--- config.mk ---
export PLATFORM = asap7
export DESIGN_NAME = ldst_mem_port
export DESIGN_NICKNAME = d
export VERILOG_FILES = /design/src/rtl/ldst_mem_port.sv
export SDC_FILE = /design/constraint.sdc
export NUM_CORES = 1
export LEC_CHECK = 0
export BUFFER_PORTS_ARGS = -buffer_cell BUFx4_ASAP7_75t_R
export CORE_AREA = 1 1 10.8 11
export CORNER = WC
export CTS_BUF_LIST = BUFx2_ASAP7_75t_R BUFx4_ASAP7_75t_R BUFx8_ASAP7_75t_R
export DETAILED_ROUTE_END_ITERATION = 12
export DIE_AREA = 0 0 11.8 12
export PLACE_DENSITY = 0.72
export SLEW_MARGIN = 20
export SYNTH_ARGS = -nofsm -noshare
export SYNTH_HDL_FRONTEND = slang
export SYNTH_SLANG_ARGS = --single-unit
--- constraint.sdc ---
# times in ps, capacitances in fF
create_clock -name clk -period 660 [get_ports clk]
set_input_delay 66 -clock clk [delete_from_list [all_inputs] [get_ports clk]]
set_output_delay 66 -clock clk [all_outputs]
set_load 1 [all_outputs]
--- src/rtl/ldst_mem_port.sv ---
// Load/store responder: runs one memory op per instruction on a req/ack bus,
// stalls the pipeline while it is outstanding and returns load data to writeback.
module ldst_mem_port #(
  parameter int DATA_W  = 16,
  parameter int ADDR_W  = 16,
  parameter int REG_W   = 3,
  parameter int TIMEOUT = 15
) (
  input  logic              clk,
  input  logic              reset,
  input  logic              i_ldst_rd,
  input  logic              i_ldst_wr,
  input  logic [ADDR_W-1:0] i_addr,
  input  logic [DATA_W-1:0] i_wdata,
  input  logic [REG_W-1:0]  i_dst,
  output logic              o_stall,
  output logic              o_mem_req,
  output logic              o_mem_we,
  output logic [ADDR_W-1:0] o_mem_addr,
  output logic [DATA_W-1:0] o_mem_wdata,
  input  logic              i_mem_ack,
  input  logic [DATA_W-1:0] i_mem_rdata,
  output logic              o_wb_valid,
  output logic [DATA_W-1:0] o_wb_data,
  output logic [REG_W-1:0]  o_wb_dst,
  output logic              o_err
);

  // state | meaning: IDLE wait for strobe | REQ request on bus | DONE writeback, release stall
  typedef enum logic [1:0] {IDLE, REQ, DONE} state_t;

  localparam int CNT_W = (TIMEOUT > 1) ? $clog2(TIMEOUT) : 1;

  state_t              state_q, state_d;
  logic [CNT_W-1:0]    cnt_q, cnt_d;
  logic                req_q, req_d;
  logic                we_q, we_d;
  logic [ADDR_W-1:0]   addr_q, addr_d;
  logic [DATA_W-1:0]   wdata_q, wdata_d;
  logic [REG_W-1:0]    dst_q, dst_d;
  logic                wb_valid_q, wb_valid_d;
  logic [DATA_W-1:0]   wb_data_q, wb_data_d;
  logic [REG_W-1:0]    wb_dst_q, wb_dst_d;
  logic                err_q, err_d;

  always_ff @(posedge clk or posedge reset) begin
    if (reset) begin
      state_q    <= IDLE;
      cnt_q      <= '0;
      req_q      <= 1'b0;
      we_q       <= 1'b0;
      addr_q     <= '0;
      wdata_q    <= '0;
      dst_q      <= '0;
      wb_valid_q <= 1'b0;
      wb_data_q  <= '0;
      wb_dst_q   <= '0;
      err_q      <= 1'b0;
    end else begin
      state_q    <= state_d;
      cnt_q      <= cnt_d;
      req_q      <= req_d;
      we_q       <= we_d;
      addr_q     <= addr_d;
      wdata_q    <= wdata_d;
      dst_q      <= dst_d;
      wb_valid_q <= wb_valid_d;
      wb_data_q  <= wb_data_d;
      wb_dst_q   <= wb_dst_d;
      err_q      <= err_d;
    end
  end

  always_comb begin
    state_d    = state_q;
    cnt_d      = cnt_q;
    req_d      = req_q;
    we_d       = we_q;
    addr_d     = addr_q;
    wdata_d    = wdata_q;
    dst_d      = dst_q;
    wb_valid_d = 1'b0;
    wb_data_d  = wb_data_q;
    wb_dst_d   = wb_dst_q;
    err_d      = err_q;
    o_stall    = 1'b0;
    case (state_q)
      IDLE: begin
        if (i_ldst_rd || i_ldst_wr) begin
          o_stall = 1'b1;
          addr_d  = i_addr;
          wdata_d = i_wdata;
          dst_d   = i_dst;
          we_d    = ~i_ldst_rd;
          cnt_d   = CNT_W'(TIMEOUT - 1);
          req_d   = 1'b1;
          state_d = REQ;
        end
      end
      REQ: begin
        o_stall = 1'b1;
        if (i_mem_ack) begin
          req_d   = 1'b0;
          state_d = DONE;
          if (!we_q) begin
            wb_valid_d = 1'b1;
            wb_data_d  = i_mem_rdata;
            wb_dst_d   = dst_q;
          end
        end else if (cnt_q == '0) begin
          // abort: ack never came; a load still retires with zero data
          err_d   = 1'b1;
          req_d   = 1'b0;
          state_d = DONE;
          if (!we_q) begin
            wb_valid_d = 1'b1;
            wb_data_d  = '0;
            wb_dst_d   = dst_q;
          end
        end else begin
          cnt_d = cnt_q - 1'b1;
        end
      end
      DONE: begin
        state_d = IDLE;
      end
      default: begin
        state_d = IDLE;
      end
    endcase
  end

  assign o_mem_req   = req_q;
  assign o_mem_we    = we_q;
  assign o_mem_addr  = addr_q;
  assign o_mem_wdata = wdata_q;
  assign o_wb_valid  = wb_valid_q;
  assign o_wb_data   = wb_data_q;
  assign o_wb_dst    = wb_dst_q;
  assign o_err       = err_q;

endmodule

# Word level (Yosys, flattened, before mapping)
# Cells that the tools add are included.
[totals]
ff_bits = 64
output_inout_bits = 56
[op_classes]
mux = 25
n_eq_ne = 5
addsub = 1
n_reduce_logical = 12
bitwise = 3
[op_table]
columns = ["operator", "n"]
rows = [
  ["$mux W16", 4],
  ["$mux W4", 3],
  ["$mux W3", 3],
  ["$reduce_and A3 Y1", 3],
  ["$mux W1", 8],
  ["$pmux W4 S2", 1],
  ["$mux W2", 3],
  ["$ne A2 B2 Y1 const B", 3],
  ["$reduce_and A2 Y1", 3],
  ["$logic_not A4 Y1", 1],
  ["$pmux W1 S2", 2],
  ["$pmux W2 S2", 1],
  ["$reduce_and A4 Y1", 1],
  ["$reduce_bool A2 Y1", 2],
  ["$sub A4 B1 Y4 const B", 1],
  ["$ne A3 B3 Y1 const B", 1],
  ["$not A1 Y1", 3],
  ["$eq A2 B1 Y1 const B", 1],
  ["$logic_not A2 Y1", 1],
  ["$logic_or A1 B1 Y1", 1],
]

# Logic depth before layout (Yosys ltp)
# Gate-level depths: netlist of run 1.
[depth]
ltp_word = 4
depth_mapped = 6
mapped_depth_nobuf = 4

# Least setup slack after synthesis of run 1
# No wires, ideal clock.
[synth_path]
path_type = "reg-to-reg"
start = "register state_q[0]"
end = "register wb_data_q[10], in the netlist o_wb_data[10]"
arrival_ps = 328.8
slack_ps = 298.3
setup_ps = 33.0
required_ps = 627.0
stages_incl_launch_ff = 7
synth_period_minus_slack_ps = 361.7
cell_sequence = "DFFASRHQNx1 > INVx1 > AND3x4 > BUFx3 > BUFx3 > AO32x1 > BUFx3"
[synth_between]
elab_chain_cells = 2
[synth_rtl]
columns = ["element", "line", "rtl"]
rows = [
  ["start: declaration", "34", "state_t state_q, state_d;"],
  ["start signal: assignment", "60", "state_q <= state_d;"],
  ["$eq A2 B1 Y1", "87", "case (state_q)"],
  ["$reduce_and A3 Y1 (no line)", "n/a", ""],
  ["end signal: assignment", "68", "wb_data_q <= wb_data_d;"],
  ["end: declaration", "42", "logic [DATA_W-1:0] wb_data_q, wb_data_d;"],
]
# No other way between the ends.
# A chain may end at the register's enable or synchronous reset.

# Worst setup path after layout of run 1
[layout_path]
start = "register state_q[1]"
end = "register cnt_q[1]"
[layout_between]
elab_chain_cells = 3
word_cells_on_any_way = 8
classes_between = "eq/ne (4); mux (1); reduce/logical (3)"
[layout_rtl]
columns = ["element", "line", "rtl"]
rows = [
  ["$eq A2 B1 Y1 / $logic_not A2 Y1 (equally long branches)", "87", ""],
  ["$ne A2 B2 Y1 (no line) / $reduce_bool A2 Y1 (equally long branches)", "n/a", ""],
  ["$reduce_and A4 Y1 (no line)", "n/a", ""],
  ["end signal: assignment", "61", "cnt_q <= cnt_d;"],
  ["end: declaration", "35", "logic [CNT_W-1:0] cnt_q, cnt_d;"],
]
# Parallel ways exist; a longest one is shown, timed or not.

==> results of run 1 <==
-- synthesized netlist by cell type --
cell type,count
AND3x4,1
TIEHIx1,1
NAND2x2,1
DFFASRHQNx1,64
OR2x6,1
AND5x1,1
AND3x1,7
OR3x1,5
INVx1,64
NAND3x1,1
NAND2x1,36
AOI21x1,6
AND4x2,1
OA21x2,36
BUFx2,6
AO221x1,1
OA211x2,1
AO32x1,16
OR2x2,1
BUFx6f,3
OAI21x1,3
INVx2,1
BUFx3,23
-- registers in the layout, summed over array words and instances, names as in the netlist --
name         count
dst_q            3
o_mem_wdata     16
o_err            1
o_wb_valid       1
state_q          2
o_wb_dst         3
o_wb_data       16
o_mem_req        1
o_mem_addr      16
cnt_q            4
o_mem_we         1
-- area by class of cell --
cell class / count / share of cell area, %
Tap cell: 72 / 3.69
Timing Repair Buffer: 114 / 20.3
Multi-Input combinational cell: 118 / 21.2
Clock buffer: 12 / 1.89
Tie cell: 64 / 4.92
Sequential cell: 64 / 42.6
Clock inverter: 3 / 0.358
Inverter: 65 / 5.07
-- power breakdown --
group          internal (uW)  switching [uW]
clock                   21.0            30.2
combinational            119            81.6
sequential               152            27.4
-- placed cells by master, fill, tap and decap left out --
master,n
NAND2x1,36
BUFx2,12
INVx1,63
AND5x1,1
INVx4,1
INVx3,1
DFFASRHQNx1,64
AND3x1,7
BUFx4,111
BUFx3,1
OR2x6,1
AND3x4,1
OAI21x1,3
NAND3x1,1
BUFx8,2
AND4x2,1
TIEHIx1,64
INVx2,3
OR2x2,1
AO221x1,1
OA211x2,1
AO32x1,16
NAND2x2,1
AOI21x1,6
OA21x2,36
OR3x1,5
-- worst max-delay path, delay by kind of cell, from the launching register on --
family | cells | cell delay (ps)
AND/OR/NAND/NOR | 1 | 66
buffers and inverters | 1 | 115
AO/OA/AOI/OAI | 2 | 126
flip-flops | 1 | 138
-- metrics by stage --
stage	cells	hold slack (ps)	utilization (%)
global route	512	1.37	59.9
CTS	512	7.22	59.9
floorplan	343	77.6	-
finish	512	9.52	59.9
detailed placement	497	81.0	58.6
global placement	497	80.5	58.6
-- final timing paths --
path,startpoint,end,slack [ps],cells after the start
hold reg to reg,o_err,o_err,79,1
max in group asynchronous,reset,o_wb_dst[0],456,3
setup reg to reg,state_q[1],cnt_q[1],207,4
min in group asynchronous,reset,o_mem_addr[8],28,2
setup / recovery,state_q[1],cnt_q[1],207,4
hold / removal,i_addr[1],o_mem_addr[1],10,2
-- routing by layer --
layer  global-route usage (%)  vias to the layer above  share of wire (%)
M1                          -                     1109                  -
M2                       17.0                     1534                 37
M3                       11.9                      198                 43
M4                       2.49                       69                 10
M5                       4.99                        0                9.4
M6                          0                        0                  0
M7                          0                        -                  0
-- logic make-up after synthesis --
family | share of synthesized area, %
compound gates | 16.3
buf+inv | 13.6
flops | 57.6
other cells | 0.104
simple gates | 12.4
==> impl_metrics.json, run 1 <==
{
  "status": "complete, no violations",
  "cts_tree": "done",
  "dieArea_um2": 142,
  "cts_sinks": 64,
  "yosys-top-cells-area": "DFFASRHQNx1, OA21x2, NAND2x1",
  "ys_seq_elements": 64,
  "vias": 2910,
  "critPathKind": "flop to flop",
  "placed_area_um2": 55.7,
  "final.setup.tns_ps": 0,
  "max_cap_viol_count": 0,
  "post_cts_resized": 0,
  "place_ws_ps": 211,
  "crit_chain": "NAND3x1 -> BUFx3 -> OAI21x1 -> OA211x2",
  "final-hold-violation-count": 0,
  "hold_buffers": 0,
  "ctsRootBufferMaster": "BUFx2",
  "avgViaCountPerCell": 5.68,
  "routed_wl_um": 830,
  "rsz0062_at_grt": "no",
  "power_uw": 431,
  "regArea_um2": 24.3,
  "numPortBuffers": 111,
  "synth_top_area_share_pct": 57.6,
  "fin_crit_ps": 453,
  "clockBufferDepth": 2,
  "setup_slack_ps": 207,
  "rows": 36,
  "drc": 0,
  "critPathSlowestCell": "DFFASRHQNx1",
  "grt_max_degree": 47,
  "worstSetupStartpointType": "flop",
  "yosysUniqueCellTypes": 23,
  "worst_pin_slew_ps": 210,
  "postCtsSetupBuffers": 0,
  "yosysWarnings": 1,
  "end_kind": "flop",
  "stdcell_area_um2": 56.9,
  "cts_inserted_buffers": 9,
  "clock_latency_ps": 91,
  "post_drt_wl_per_cell_um": 1.62,
  "setup_violations": 0,
  "peakVddDrop_mv": 2.05,
  "multiInputGateArea_um2": 12.1,
  "ys_seq_area_share_pct": 57.6,
  "synth_largest_area_cell": "DFFASRHQNx1",
  "grt_usage_pct": 7.20,
  "max_freq_mhz": 2210,
  "hold_path_class": "input pin to flop",
  "routabilityCongestion": 0.514,
  "wl_m2_um": 304,
  "final_nets": 492,
  "area_delta_synth_final_pct": 35.2,
  "die_w_um": 11.8,
  "netlist_instances": 280,
  "fill_cells": 559,
  "drt-initial-drc-count": 79,
  "crit_path_max_incr_delay_ps": 138,
  "min_period_over_period_pct": 68.6,
  "slew_violations": 0,
  "leakagePower_uw": 0.524,
  "ctsHtreeMaxLevel": 3,
  "p_per_area_nw_per_um2": 7560,
  "cp.arrival_ps": 537,
  "crit_fanout": 43,
  "grt-ovfl-total": 0,
  "fin_skew_ps": 7.99,
  "drt-pass1-iter-count": 4,
  "start_util_pct": 44.3,
  "die_h_um": 12,
  "dpl.hpwl_um": 626,
  "required_ps": 744,
  "m3_length_um": 360,
  "cts.clk_slew.worst_paths_ps": 51,
  "core_um2": 95.0,
  "drive_above_1_share_pct": 39.3,
  "netlist_area_um2": 42.1,
  "top_level_ports": 112,
  "m4WireLength_um": 86,
  "grt_pass1_vias": 2759,
  "n_antenna_cell": 0,
  "avgSynthCellArea_um2": 0.150,
  "slew-limit-headroom_pct": 34.3,
  "grt_pass1_wl_mm": 1.33,
  "final_antenna_net_count": 0
}
No activity file was read; power rests on OpenSTA's default activity.
==> inputs of run 2 (changes only) <==
==> constraint.sdc (replaced) <==
# times in ps, capacitances in fF
create_clock -name clk -period 440 [get_ports clk]
set_input_delay 44 -clock clk [delete_from_list [all_inputs] [get_ports clk]]
set_output_delay 44 -clock clk [all_outputs]
set_load 1 [all_outputs]
==> run 2 against run 1 <==
Net effect: sequential share of layout area down 2.8 points; clock-buffer cell count up 1; clock power up 45%; clock skew up 0.70 ps; first-iteration DRC count up 24%.
==> impl_metrics.json, run 2 (synthesized netlist as in run 1, its figures left out) <==
{
  "final_nets": 545,
  "reg2reg_from": "state_q[0]",
  "required_ps": 501,
  "p_per_area_nw_per_um2": 10700,
  "ctsRootBufferMaster": "BUFx2",
  "cts_inserted_buffers": 9,
  "drive_above_1_share_pct": 46.0,
  "crit_fanout": 20,
  "worst_pin_slew_ps": 137,
  "status": "complete, no violations",
  "grt_pass1_wl_mm": 1.43,
  "worstSetupStartpoint": "state_q[0]",
  "final_antenna_net_count": 0,
  "cp.arrival_ps": 453,
  "max_freq_mhz": 2550,
  "start_util_pct": 44.3,
  "vias": 3139,
  "hold_buffers": 52,
  "grt_max_degree": 53,
  "rsz0062_at_grt": "no",
  "postCtsSetupBuffers": 0,
  "rr_endpoint": "o_wb_data[7]",
  "final-hold-violation-count": 0,
  "worstSetupStartpointType": "flop",
  "area_delta_synth_final_pct": 44.6,
  "peakVddDrop_mv": 3.54,
  "regArea_um2": 24.3,
  "clockBufferDepth": 2,
  "setup_violations": 0,
  "post_drt_wl_per_cell_um": 1.55,
  "dpl.hpwl_um": 636,
  "ctsHtreeMaxLevel": 3,
  "fill_cells": 512,
  "final_common_cell": "BUFx4",
  "die_h_um": 12,
  "cts_tree": "done",
  "cts_sinks": 64,
  "clock_latency_ps": 92,
  "mostFrequentLayoutCells": "BUFx4, BUFx2, DFFASRHQNx1, TIEHIx1, INVx1",
  "max_cap_viol_count": 0,
  "critPathSlowestCell": "DFFASRHQNx1",
  "top_level_ports": 112,
  "cts.clk_slew.worst_paths_ps": 48,
  "grt_pass1_vias": 3088,
  "worstSetupEndpoint": "o_wb_data[7]",
  "numPortBuffers": 111,
  "place_ws_ps": 62.4,
  "hold_path_class": "input pin to asynchronous set/reset pin",
  "grt-ovfl-total": 0,
  "grt_usage_pct": 7.83,
  "leakagePower_uw": 0.576,
  "crit_chain": "INVx1 -> AND3x4 -> NAND2x2 -> AO32x1",
  "slew-limit-headroom_pct": 57.1,
  "core_um2": 95.0,
  "crit_path_max_incr_delay_ps": 116,
  "post_cts_resized": 0,
  "routabilityCongestion": 0.516,
  "n_antenna_cell": 0,
  "drt-initial-drc-count": 98,
  "drt-pass1-iter-count": 3,
  "multiInputGateArea_um2": 12.1,
  "routed_wl_um": 878,
  "avgViaCountPerCell": 5.55,
  "critPathKind": "flop to flop",
  "final.setup.tns_ps": 0,
  "dieArea_um2": 142,
  "setup_slack_ps": 48.4,
  "fin_skew_ps": 8.69,
  "slew_violations": 0,
  "rrSetupSlack_ps": 48,
  "min_period_over_period_pct": 89.0,
  "rows": 36,
  "rr_worst_depth": 4,
  "end_kind": "flop",
  "drc": 0,
  "die_w_um": 11.8,
  "fin_crit_ps": 392
}
-- run 2: changes by cell type in the layout (fill, tap and decap cells not counted) --
cell / delta
BUFx8: -1
BUFx5: +1
BUFx6f: +1
BUFx2: +53
-- run 2: layout make-up --
| class | instances | area share [%] |
|---|---|---|
| tap | 72 | 3.45 |
| clock inverter | 3 | 0.335 |
| inverter | 65 | 4.74 |
| tie | 64 | 4.60 |
| timing repair buffer | 167 | 25.5 |
| clock buffer | 13 | 1.72 |
| sequential | 64 | 39.8 |
| multi-input combinational | 118 | 19.8 |
-- run 2: power breakdown --
group / internal (uW) / leakage (uW) / switching [uW]
sequential: 227 / 0.163 / 41.0
clock: 28.9 / 0.0174 / 45.4
combinational: 183 / 0.395 / 126
total: 439 / 0.576 / 212
-- run 2: metal layers --
| metal | track usage, % | vias to the layer above | wire length, um |
|---|---|---|---|
| M7 | 0 | - | 0 |
| M6 | 0 | 0 | 0 |
| M5 | 4.42 | 0 | 64 |
| M4 | 2.43 | 77 | 81 |
| M3 | 15.5 | 208 | 432 |
| M2 | 16.3 | 1638 | 300 |
| M1 | - | 1216 | - |
-- run 2: worst min path at each step --
stage	start	end	slack (ps)	cells past startpoint
5_1_grt	reset	o_mem_addr[10]	2	3
2_1_floorplan	i_dst[0]	dst_q[0]	59	1
4_1_cts	i_ldst_rd	o_mem_we	2	3
3_3_place_gp	o_err	o_err	81	1
3_5_place_dp	o_err	o_err	81	1
6_report	reset	o_mem_addr[8]	7	3
-- run 2: per-stage QoR --
stage                     hold WS (ps)  total power, uW  utilization (%)  instance area [um^2]  std cells
after floorplan                   58.8              488                -                  44.9        343
after global placement            81.0              573             58.7                  55.8        497
after detailed placement          81.5              577             58.7                  55.8        497
after CTS                         1.62              657             64.0                  60.8        565
after global routing              2.16              680             64.1                  60.9        566
final                             6.67              652             64.1                  60.9        566
-- run 2: worst max-delay path, delay by kind of cell, from the launching register on --
kind	cells	cell delay, ps
flops	1	116
buf+inv	1	42
simple gates	2	136
compound gates	1	63
==> inputs of run 3 (changes only) <==
--- a/config.mk
+++ b/config.mk
@@ -6,12 +6,16 @@
 export NUM_CORES = 1
 export LEC_CHECK = 0
 export BUFFER_PORTS_ARGS = -buffer_cell BUFx4_ASAP7_75t_R
-export CORE_AREA = 1 1 10.8 11
+export CAP_MARGIN = 15
+export CELL_PAD_IN_SITES_DETAIL_PLACEMENT = 1
+export CELL_PAD_IN_SITES_GLOBAL_PLACEMENT = 2
+export CORE_AREA = 1 1 12.3 12.5
 export CORNER = WC
 export CTS_BUF_LIST = BUFx2_ASAP7_75t_R BUFx4_ASAP7_75t_R BUFx8_ASAP7_75t_R
 export DETAILED_ROUTE_END_ITERATION = 12
-export DIE_AREA = 0 0 11.8 12
-export PLACE_DENSITY = 0.72
+export DIE_AREA = 0 0 13.3 13.5
+export PLACE_DENSITY = 0.82
+export SKIP_CTS_REPAIR_TIMING = 1
 export SLEW_MARGIN = 20
 export SYNTH_ARGS = -nofsm -noshare
 export SYNTH_HDL_FRONTEND = slang
==> run 3 against run 2 <==
Net effect: final cell count rose by 2.1%; sequential share of layout area down 0.47 points; routed wire length increased by 6.9%; clock-buffer cell count is the same; maximum frequency increased by 2.9%; global-route usage is 1.6 points lower; die area up 27%.
==> impl_metrics.json, run 3 (synthesized netlist as in run 1, its figures left out) <==
{
  "cts_tree": "done",
  "top_level_ports": 112,
  "worstSetupStartpointType": "flop",
  "critPathKind": "flop to flop",
  "crit_family": "flip-flops",
  "final_nets": 545,
  "start_util_pct": 33.1,
  "n_antenna_cell": 0,
  "drive_above_1_share_pct": 46.0,
  "ctsHtreeMaxLevel": 3,
  "drc": 0,
  "final.setup.tns_ps": 0,
  "area_delta_synth_final_pct": 46.4,
  "hold_path_class": "input pin to asynchronous set/reset pin",
  "grt_pass1_wl_mm": 1.43,
  "rows": 42,
  "hold_ws_ps": 5.01,
  "clockBufferDepth": 2,
  "core_um2": 127,
  "final_antenna_net_count": 0,
  "fin_crit_ps": 380,
  "end_kind": "flop",
  "cts_sinks": 64,
  "critPathSlowestCell": "DFFASRHQNx1",
  "drt-pass1-iter-count": 3,
  "cts.clk_slew.worst_paths_ps": 32,
  "cts_inserted_buffers": 9,
  "dpl.hpwl_um": 665,
  "ctsRootBufferMaster": "BUFx4",
  "reg2reg_from": "state_q[1]",
  "routabilityCongestion": 0.527,
  "p_per_area_nw_per_um2": 10900,
  "worst-path-buf-inv": 1,
  "cp.arrival_ps": 440,
  "rsz0062_at_grt": "no",
  "grt_max_degree": 48,
  "numPortBuffers": 111,
  "rr_endpoint": "o_mem_wdata[8]",
  "max_cap_viol_count": 0,
  "crit_fanout": 33,
  "grt_usage_pct": 6.23,
  "final_common_cell": "BUFx4",
  "routed_wl_um": 939,
  "setup_violations": 0,
  "mostFrequentLayoutCells": "BUFx4, DFFASRHQNx1, TIEHIx1, INVx1, BUFx2",
  "avgViaCountPerCell": 5.51,
  "dieArea_um2": 180,
  "min_period_over_period_pct": 86.4,
  "clock_latency_ps": 88,
  "fin_skew_ps": 5.74,
  "slew-limit-headroom_pct": 55.9,
  "multiInputGateArea_um2": 12.1,
  "leakagePower_uw": 0.585,
  "max_freq_mhz": 2630,
  "place_ws_ps": 63.6,
  "rrSetupSlack_ps": 60,
  "setup_slack_ps": 59.6,
  "rr_worst_depth": 3,
  "required_ps": 499,
  "status": "complete, no violations",
  "slew_violations": 0,
  "grt_pass1_vias": 2959,
  "worst_pin_slew_ps": 141,
  "vias": 3185,
  "regArea_um2": 24.3,
  "fill_cells": 887,
  "die_h_um": 13.5,
  "peakVddDrop_mv": 4.36,
  "grt-ovfl-total": 0,
  "crit_path_max_incr_delay_ps": 133,
  "crit_chain": "NAND3x1 -> BUFx5 -> OA21x2",
  "final-hold-violation-count": 0,
  "die_w_um": 13.3,
  "post_drt_wl_per_cell_um": 1.62,
  "power_uw": 671,
  "drt-initial-drc-count": 59
}
run 3: cell types whose count changed in the layout (fill, tap and decap cells not counted):
cell / before / now
BUFx2: 65 / 55
BUFx3: 1 / 0
BUFx4: 111 / 120
BUFx5: 1 / 2
BUFx8: 1 / 2
INVx3: 1 / 2
INVx4: 1 / 0
run 3: layout make-up:
class                      count  area share, %
timing repair buffer         167           25.3
inverter                      65           4.68
multi-input combinational    118           19.6
clock buffer                  13           2.29
tie                           64           4.54
sequential                    64           39.4
clock inverter                 3          0.308
tap                           84           3.97
run 3: how the worst max path moves through the flow:
| stage | end | slack, ps | start | cells after the start |
|---|---|---|---|---|
| floorplan | o_wb_data[10] | 78 | state_q[0] | 6 |
| global placement | o_wb_data[13] | 68 | state_q[0] | 4 |
| global route | o_wb_data[8] | 43 | state_q[0] | 4 |
| finish | o_mem_wdata[8] | 60 | state_q[1] | 3 |
| CTS | o_wb_data[3] | 60 | state_q[0] | 4 |
| detailed placement | o_wb_data[13] | 64 | state_q[0] | 4 |
run 3: metrics by stage:
step / utilization, % / area (um^2) / instances
after detailed placement: 44.2 / 56.2 / 510
after global placement: 44.2 / 56.2 / 510
after CTS: 45.4 / 57.8 / 526
final: 48.4 / 61.6 / 578
after floorplan: - / 44.9 / 343
after global routing: 48.4 / 61.6 / 578
run 3: report_power, final:
part	switching, uW	internal [uW]	leakage (uW)
Sequential	39.2	228	0.163
Combinational	128	184	0.396
Clock	45.7	45.7	0.0258
Total	213	458	0.585
run 3: routing by layer:
| layer | routed length (um) | part of all wire (%) | vias up | GRT usage, % |
|---|---|---|---|---|
| M7 | 0 | 0 | - | 0 |
| M6 | 0 | 0 | 0 | 0 |
| M5 | 56 | 6.0 | 0 | 2.83 |
| M4 | 88 | 9.4 | 68 | 3.04 |
| M3 | 429 | 46 | 186 | 11.5 |
| M2 | 364 | 39 | 1715 | 13.6 |
| M1 | - | - | 1216 | - |
run 3: worst reg2reg max path, stage by stage (launching register included):
cell         delay (ps)
DFFASRHQNx1         133
NAND3x1              72
BUFx5                89
OA21x2               58
